## src/rtl/mips_pkg.sv

```systemverilog
// Shared encodings for the MIPS ALU datapath: opcodes, ALU controls, sequencer states, field positions.
// Used by the sequencer, decoder, ALU and register file.
package mips_pkg;

    localparam logic [5:0] OP_AND  = 6'b000000;
    localparam logic [5:0] OP_OR   = 6'b000001;
    localparam logic [5:0] OP_ADD  = 6'b000010;
    localparam logic [5:0] OP_SUB  = 6'b000110;
    localparam logic [5:0] OP_SLT  = 6'b000111;
    localparam logic [5:0] OP_NOR  = 6'b001100;
    localparam logic [5:0] OP_HALT = 6'b111111;

    localparam logic [3:0] ALU_AND = 4'h0;
    localparam logic [3:0] ALU_OR  = 4'h1;
    localparam logic [3:0] ALU_ADD = 4'h2;
    localparam logic [3:0] ALU_SUB = 4'h6;
    localparam logic [3:0] ALU_SLT = 4'h7;
    localparam logic [3:0] ALU_NOR = 4'hC;

    localparam int OP_LSB = 26;
    localparam int RS_LSB = 21;
    localparam int RT_LSB = 16;
    localparam int RD_LSB = 11;

    typedef enum logic [2:0] {
        S_IDLE,
        S_FETCH,
        S_DECODE,
        S_EXECUTE,
        S_WRITEBACK,
        S_HALT
    } state_e;

endpackage

```

## src/rtl/mips_decoder.sv

```systemverilog
// Combinational R-type decode: IR -> register addresses, ALU control, halt/illegal flags.
// Zero latency; shamt and funct are not used by this datapath.
module mips_decoder
    import mips_pkg::*;
(
    input  logic [31:0] ir,
    output logic [4:0]  rs,
    output logic [4:0]  rt,
    output logic [4:0]  rd,
    output logic [3:0]  alu_ctrl,
    output logic        is_halt,
    output logic        is_illegal
);

    logic [5:0] op;
    logic       unused_fields;

    assign op            = ir[OP_LSB +: 6];
    assign rs            = ir[RS_LSB +: 5];
    assign rt            = ir[RT_LSB +: 5];
    assign rd            = ir[RD_LSB +: 5];
    assign unused_fields = ^ir[RD_LSB-1:0];

    always_comb begin
        alu_ctrl   = ALU_AND;
        is_halt    = 1'b0;
        is_illegal = 1'b0;
        case (op)
            OP_AND:  alu_ctrl = ALU_AND;
            OP_OR:   alu_ctrl = ALU_OR;
            OP_ADD:  alu_ctrl = ALU_ADD;
            OP_SUB:  alu_ctrl = ALU_SUB;
            OP_SLT:  alu_ctrl = ALU_SLT;
            OP_NOR:  alu_ctrl = ALU_NOR;
            OP_HALT: is_halt  = 1'b1;
            default: is_illegal = 1'b1;
        endcase
    end

endmodule

```

## src/rtl/mips_alu_sequencer.sv

```systemverilog
// Multi-cycle fetch/decode/execute/writeback control for the MIPS ALU datapath.
// 4 cycles per instruction with immediate ACK and EXEC_CYCLES=1; FETCH waits indefinitely for INSTR_ACK.
module mips_alu_sequencer
    import mips_pkg::*;
#(
    parameter logic [31:0] RESET_PC    = 32'h0,
    parameter int          PC_STEP     = 4,
    parameter logic [31:0] END_PC      = 32'd24,
    parameter int          EXEC_CYCLES = 1
) (
    input  logic        CLK,
    input  logic        RESET,
    input  logic        START,
    output logic        INSTR_REQ,
    input  logic        INSTR_ACK,
    input  logic [31:0] INSTRUCTION,
    output logic [31:0] PC_OUT,
    output logic [4:0]  RF_RADDR_A,
    output logic [4:0]  RF_RADDR_B,
    output logic [4:0]  RF_WADDR,
    output logic        RF_WE,
    output logic [3:0]  ALU_CTRL,
    output logic        BUSY,
    output logic        HALTED,
    output logic        ILLEGAL,
    output logic [15:0] INSTR_COUNT
);

    localparam logic [3:0] EXEC_LOAD = 4'(EXEC_CYCLES - 1);

    state_e      state_q, state_d;
    logic [31:0] ir_q, ir_d;
    logic [31:0] pc_q, pc_d;
    logic [3:0]  exec_cnt_q, exec_cnt_d;
    logic [15:0] count_q, count_d;
    logic        illegal_q, illegal_d;
    logic [32:0] pc_sum;
    logic        dec_halt, dec_illegal;

    // Register addresses and ALU control are decoded straight from the held IR,
    // so they appear in DECODE and stay put until the next fetch completes.
    mips_decoder u_decoder (
        .ir         (ir_q),
        .rs         (RF_RADDR_A),
        .rt         (RF_RADDR_B),
        .rd         (RF_WADDR),
        .alu_ctrl   (ALU_CTRL),
        .is_halt    (dec_halt),
        .is_illegal (dec_illegal)
    );

    always_ff @(posedge CLK or negedge RESET) begin
        if (!RESET) begin
            state_q    <= S_IDLE;
            ir_q       <= 32'h0;
            pc_q       <= RESET_PC;
            exec_cnt_q <= 4'd0;
            count_q    <= 16'd0;
            illegal_q  <= 1'b0;
        end else begin
            state_q    <= state_d;
            ir_q       <= ir_d;
            pc_q       <= pc_d;
            exec_cnt_q <= exec_cnt_d;
            count_q    <= count_d;
            illegal_q  <= illegal_d;
        end
    end

    always_comb begin
        state_d    = state_q;
        ir_d       = ir_q;
        pc_d       = pc_q;
        exec_cnt_d = exec_cnt_q;
        count_d    = count_q;
        illegal_d  = illegal_q;
        pc_sum     = {1'b0, pc_q} + 33'(PC_STEP);
        case (state_q)
            S_IDLE, S_HALT: begin
                if (START) begin
                    state_d   = S_FETCH;
                    pc_d      = RESET_PC;
                    illegal_d = 1'b0;
                    count_d   = 16'd0;
                end
            end
            S_FETCH: begin
                if (INSTR_ACK) begin
                    ir_d    = INSTRUCTION;
                    state_d = S_DECODE;
                end
            end
            S_DECODE: begin
                if (dec_halt) begin
                    state_d = S_HALT;
                end else if (dec_illegal) begin
                    illegal_d = 1'b1;
                    state_d   = S_WRITEBACK;
                end else begin
                    exec_cnt_d = EXEC_LOAD;
                    state_d    = S_EXECUTE;
                end
            end
            S_EXECUTE: begin
                if (exec_cnt_q == 4'd0) begin
                    state_d = S_WRITEBACK;
                end else begin
                    exec_cnt_d = exec_cnt_q - 4'd1;
                end
            end
            S_WRITEBACK: begin
                pc_d = pc_sum[31:0];
                if (count_q != 16'hFFFF) begin
                    count_d = count_q + 16'd1;
                end
                // Halt on the end address or when the PC wraps around the address space.
                if (pc_sum[31:0] == END_PC || pc_sum[32]) begin
                    state_d = S_HALT;
                end else begin
                    state_d = S_FETCH;
                end
            end
            default: state_d = S_IDLE;
        endcase
    end

    always_comb begin
        INSTR_REQ   = 1'b0;
        RF_WE       = 1'b0;
        BUSY        = 1'b0;
        HALTED      = 1'b0;
        PC_OUT      = pc_q;
        ILLEGAL     = illegal_q;
        INSTR_COUNT = count_q;
        case (state_q)
            S_FETCH:     begin INSTR_REQ = 1'b1; BUSY = 1'b1; end
            S_DECODE:    BUSY = 1'b1;
            S_EXECUTE:   BUSY = 1'b1;
            S_WRITEBACK: begin
                BUSY  = 1'b1;
                RF_WE = !dec_illegal && (RF_WADDR != 5'd0);
            end
            S_HALT:      HALTED = 1'b1;
            default:     BUSY = 1'b0;
        endcase
    end

endmodule

```

## config.mk

```make
export PLATFORM = asap7
export DESIGN_NAME = mips_alu_sequencer
export DESIGN_NICKNAME = d
export VERILOG_FILES = /design/src/rtl/mips_pkg.sv /design/src/rtl/mips_decoder.sv /design/src/rtl/mips_alu_sequencer.sv
export SDC_FILE = /design/constraint.sdc
export NUM_CORES = 1
export LEC_CHECK = 0
export ABC_AREA = 0
export BUFFER_PORTS_ARGS = -buffer_cell BUFx2_ASAP7_75t_R
export CAP_MARGIN = 20
export CORE_UTILIZATION = 48
export CORNER = TC
export CTS_BUF_LIST = BUFx16f_ASAP7_75t_R
export DETAILED_ROUTE_END_ITERATION = 10
export PLACE_DENSITY = 0.69
export SLEW_MARGIN = 10
export SYNTH_ARGS = -nofsm -noshare
export SYNTH_HDL_FRONTEND = slang
export SYNTH_SLANG_ARGS = --single-unit
```

## constraint.sdc

```tcl
# times in ps, capacitances in fF
create_clock -name CLK -period 490 [get_ports CLK]
set_input_delay 73.5 -clock CLK [delete_from_list [all_inputs] [get_ports CLK]]
set_output_delay 73.5 -clock CLK [all_outputs]
set_load 2 [all_outputs]
```

==> results of run 1 <==
## flip-flops by register name, indices dropped and copies added, names as in the netlist
name / cells
state_q: 3
exec_cnt_q: 4
ILLEGAL: 1
INSTR_COUNT: 16
ir_q: 21
PC_OUT: 30
## power by group through the flow
| stage | clock [µW] | sequential (µW) | combinational [µW] |
|---|---|---|---|
| global placement | 0 | 242 | 389 |
| floorplan | 0 | 235 | 339 |
| finish | 209 | 241 | 394 |
| CTS | 212 | 241 | 394 |
| detailed placement | 0 | 242 | 393 |
| global route | 218 | 244 | 414 |
## metrics by stage
stage	power [µW]	hold slack, ps	cells	util	setup slack (ps)
6_report	844	46.6	753	0.595	72.1
5_1_grt	876	46.0	753	0.595	65.2
3_3_place_gp	631	54.3	736	0.568	83.4
4_1_cts	847	43.3	752	0.592	75.9
3_5_place_dp	636	54.7	736	0.568	81.1
2_1_floorplan	574	52.3	589	-	103
## metal layers
layer	vias to the layer above	GRT usage	wire [µm]
M7	-	0	0
M6	0	0	0
M5	0	0.0362	58
M4	63	0.0373	139
M3	304	0.166	656
M2	2799	0.200	526
M1	1952	-	-
## cells in the final DEF (no fill, tap or decap), types with 3 or more instances in the layout
cell type    instances
OA21x2              30
AND4x1               4
DFFASRHQNx1         75
BUFx16f              9
AND5x1               4
BUFx3                7
AND2x2              13
NOR2x1              33
INVx2                3
OAI21x1             33
INVx1               76
TIEHIx1             75
AO32x1               3
OA211x2              9
NOR3x1               3
OR2x2               10
XNOR2x2             13
AOI21x1              7
OR3x1               35
AND3x1              22
AO21x1              59
NAND2x1             13
OR5x1                7
OR4x1               14
BUFx2               94
## cell families after synthesis
family | after synthesis | synth area share
and+or+nand+nor | 159 | 0.219
AOI/OAI and AO/OA | 149 | 0.230
buffers and inverters | 115 | 0.0945
DFF | 75 | 0.422
xor gates and xnor gates | 13 | 0.0309
other | 2 | 0.00130
adders and majority gates | 1 | 0.00195
## layout make-up
class / instances / share of cell area
Multi-Input combinational cell: 322 / 0.400
Sequential cell: 75 / 0.350
Timing Repair Buffer: 102 / 0.0972
Tie cell: 77 / 0.0414
Inverter: 75 / 0.0403
Clock buffer: 9 / 0.0355
Tap cell: 86 / 0.0308
Clock inverter: 7 / 0.00556
## worst paths after layout
kind                                           start                   endpoint  slack, ps  cells past startpoint
min                                  INSTRUCTION[22]       ir_q[22]$_DFFE_PN0P_         47                      2
min in group asynchronous                      RESET     PC_OUT[16]$_DFFE_PN0P_         56                      2
max reg2reg                   PC_OUT[20]$_DFFE_PN0P_     state_q[2]$_DFFE_PN0P_         72                      7
max in group asynchronous                      RESET     state_q[0]$_DFFE_PN0P_        336                      3
max                           PC_OUT[20]$_DFFE_PN0P_     state_q[2]$_DFFE_PN0P_         72                      7
min reg2reg                exec_cnt_q[3]$_DFFE_PN0P_  exec_cnt_q[3]$_DFFE_PN0P_         55                      1
## critical path, stage by stage, from the launching register on
cell and delay, ps:
DFFASRHQNx1 82, OR5x1 59, OR4x1 58, OR4x1 67, XNOR2x2 38, AND4x1 29, AND5x1 41, AO21x2 22
==> impl_metrics.ini, run 1 <==
[run]
cap_violations = 0

[worst_setup_path]
arrival_ps = 446
critical_path.endpoint_type = flop
path_max_fanout = 7
startpoint_type = flop
crit_type = flop to flop
cp_data_required_time_ps = 518

[power]
p_comb_frac = 0.467
swShare = 0.403
powerDensity_mw_per_mm2 = 10400
p_clk_frac = 0.248
switching_power_uw = 340
leakage_uw = 0.0631
internal_power_uw = 504
pwr-share-seq = 0.285
ir_drop_uv = 3280

[floorplan]
dieArea_um2 = 192
rows = 43
start_util = 0.493
coreArea_um2 = 137
boundaryPins = 108
die_y_um = 13.9
die_w_um = 13.9

[timing]
finalSetupViolCount = 0
max_freq_ghz = 2.39
max_slew_margin = 0.411
fin_crit_ps = 418
hold_viol_final = 0
skew_ps = 3.88
tightest_slew_ps = 188
timing.final.crit_share = 0.853
grt_setup_unrepaired = no
final_max_slew_viol_count = 0
setup_tns_ps = 0

[logic_synthesis]
synth_seq_cells = 75
ys_top_cells_by_count = DFFASRHQNx1 (75), INVx1 (75), AO21x1 (59)
avgSynthCellArea_um2 = 0.131
yosysSeqAreaShare = 0.422
ys_warn_count = 1
yosysTopAreaCellShare = 0.422
synth-async-reset-ratio = 1.00
yosysTopAreaCell = DFFASRHQNx1
synth-main-ff-cell = DFFASRHQNx1
synthTopCellsByArea = DFFASRHQNx1 (42%), AO21x1 (7.7%), OAI21x1 (5.7%), INVx1 (4.9%), OA21x2 (4.5%)
synthCells = 514
synth_cell_types = 33
synth_area_um2 = 67.4

[run_status]
status = finished, final reports clean

[global_route]
gr-total-overflow = 0
grt_pass1_wl_um = 2250
grt_max_degree = 76
grt_pass1_vias = 4762
grtUsageTotal = 0.0888

[placed_design]
port_buffers = 94
place_area_um2 = 77.6
place_congestion = 0.531
place_hpwl_um = 1000

[clock_network]
clock_latency_ps = 48
cts.path.max_buffers = 2
post-cts-setup-buffers = 0
clk_pin_slew_ps = 11
htreeDepth = 3
ctsHoldBuffers = 0
cts_resized = 0
cts_inserted_buffers = 9
cts_sinks = 75
cts_tree = done
cts_root_buf = BUFx16f

[finish]
area_growth_pct = 20.7
finalNetCount = 698
seq_area_um2 = 28.4
stdcell_area_um2 = 81.3
multi_input_area_um2 = 32.5
nFillCells = 763
final_layout_size_suffix_gt1_frac = 0.292
antenna_cells = 0

[drt]
drt_iter0_markers = 140
antenna_left = 0
drt_pass1_iterations = 4
wl_per_cell_um = 1.83
vias_per_cell = 6.80
via_count = 5118
wl_um = 1380
drc = 0

[min_path]
hold_class = input port to flop
Note: power is estimated with default switching activity, not from simulation.
==> run 2, diff against run 1 <==
- BUFFER_PORTS_ARGS: -buffer_cell BUFx2_ASAP7_75t_R -> -buffer_cell BUFx4_ASAP7_75t_R
==> impl_metrics.ini, run 2 (synthesized netlist as in run 1, its figures left out) <==
[clock_network]
ctsHoldBuffers = 0
cts_sinks = 75
cts.path.max_buffers = 2
clock_latency_ps = 52
cts_resized = 0
clk_pin_slew_ps = 11
cts_root_buf = BUFx16f
post-cts-setup-buffers = 0
cts_tree = done
htreeDepth = 3
cts_inserted_buffers = 9

[floorplan]
start_util = 0.493
die_w_um = 13.9
coreArea_um2 = 137
dieArea_um2 = 192
die_y_um = 13.9
rows = 43
boundaryPins = 108

[finish]
antenna_cells = 0
final_layout_size_suffix_gt1_frac = 0.288
finalNetCount = 695
final_cell_mix = BUFx4 (94), INVx1 (77), DFFASRHQNx1 (75), TIEHIx1 (75), AO21x1 (59)
nFillCells = 793
instances_no_fill = 750
largest_register_ffs = 30
final_common_cell = BUFx4
area_growth_pct = 23.8

[drt]
wl_per_cell_um = 1.84
drt_iter0_markers = 81
drc = 0
wl_um = 1380
drt_pass1_iterations = 3
antenna_left = 0
vias_per_cell = 6.90
via_count = 5177

[timing]
max_slew_margin = 0.339
max_freq_ghz = 2.39
setup_tns_ps = 0
finalSetupViolCount = 0
final_max_slew_viol_count = 0
tightest_slew_ps = 211
timing.final.crit_share = 0.853
grt_setup_unrepaired = no
fin_crit_ps = 418
skew_ps = 7.15
hold_viol_final = 0

[worst_setup_path]
startpoint_type = flop
path_max_fanout = 7
crit_type = flop to flop
r2r-end = state_q[2]$_DFFE_PN0P_
critical_path.endpoint_type = flop
arrival_ps = 446
rrSetupSlack_ps = 72
cp_data_required_time_ps = 518
reg2reg_from = PC_OUT[20]$_DFFE_PN0P_
ff2ff_path_depth = 7

[placed_design]
place_congestion = 0.526
place_hpwl_um = 1010
port_buffers = 94
placed_cells = 734

[run_status]
status = finished, final reports clean

[global_route]
grt_pass1_wl_um = 2270
grtUsageTotal = 0.0905
grt_max_degree = 76
gr-total-overflow = 0
grt_pass1_vias = 4697

[min_path]
hold_class = input port to asynchronous set/reset pin

[run]
cap_violations = 0

[power]
powerDensity_mw_per_mm2 = 10400
leakage_uw = 0.0691
ir_drop_uv = 3630
[run 2: power by group]
| part | internal (µW) | switching [µW] | leakage [µW] |
|---|---|---|---|
| Clock | 130 | 79.3 | 0.00504 |
| Sequential | 195 | 45.0 | 0.0114 |
| Combinational | 202 | 214 | 0.0527 |
| Total | 528 | 338 | 0.0691 |
[run 2: critical path: stages (launching register included)]
cell and delay, ps:
DFFASRHQNx1 83, OR5x1 60, OR4x1 58, OR4x1 67, XNOR2x2 38, AND4x1 29
AND5x1 41, AO21x2 21
[run 2: how the worst max path moves through the flow]
stage,startpoint,endpoint,slack (ps),cells past startpoint
finish,PC_OUT[20]$_DFFE_PN0P_,state_q[2]$_DFFE_PN0P_,72,7
global route,PC_OUT[20]$_DFFE_PN0P_,state_q[2]$_DFFE_PN0P_,64,7
CTS,PC_OUT[20]$_DFFE_PN0P_,state_q[2]$_DFFE_PN0P_,75,7
detailed placement,PC_OUT[20]$_DFFE_PN0P_,state_q[2]$_DFFE_PN0P_,79,7
global placement,PC_OUT[20]$_DFFE_PN0P_,state_q[2]$_DFFE_PN0P_,83,7
floorplan,PC_OUT[20]$_DFFE_PN0P_,state_q[2]$_DFFE_PN0P_,103,8
[run 2: layout make-up]
class | instances | area [µm²] | area share
tie | 77 | 3.37 | 0.0403
sequential | 75 | 28.4 | 0.341
tap | 86 | 2.51 | 0.0300
multi-input combinational | 322 | 32.5 | 0.390
timing repair buffer | 99 | 10.0 | 0.120
inverter | 75 | 3.28 | 0.0393
clock inverter | 7 | 0.452 | 0.00541
clock buffer | 9 | 2.89 | 0.0346
[run 2: per-stage QoR]
| stage | setup slack, ps | cell area, µm² | util | power [µW] | hold slack (ps) |
|---|---|---|---|---|---|
| after floorplan | 103 | 70.7 | - | 574 | 52.3 |
| after global placement | 83.3 | 80.1 | 0.586 | 655 | 53.9 |
| after detailed placement | 79.0 | 80.1 | 0.586 | 659 | 54.6 |
| after CTS | 74.5 | 83.5 | 0.611 | 871 | 51.8 |
| after global routing | 64.5 | 83.5 | 0.611 | 900 | 48.5 |
| final | 72.2 | 83.5 | 0.611 | 866 | 48.6 |
[run 2: layer usage]
| layer | up-vias | wire length, µm | track usage |
|---|---|---|---|
| M3 | 316 | 681 | 0.180 |
| M6 | 0 | 0 | 0 |
| M2 | 2867 | 514 | 0.199 |
| M5 | 0 | 37 | 0.0302 |
| M4 | 48 | 150 | 0.0359 |
| M1 | 1946 | - | - |
| M7 | - | 0 | 0 |
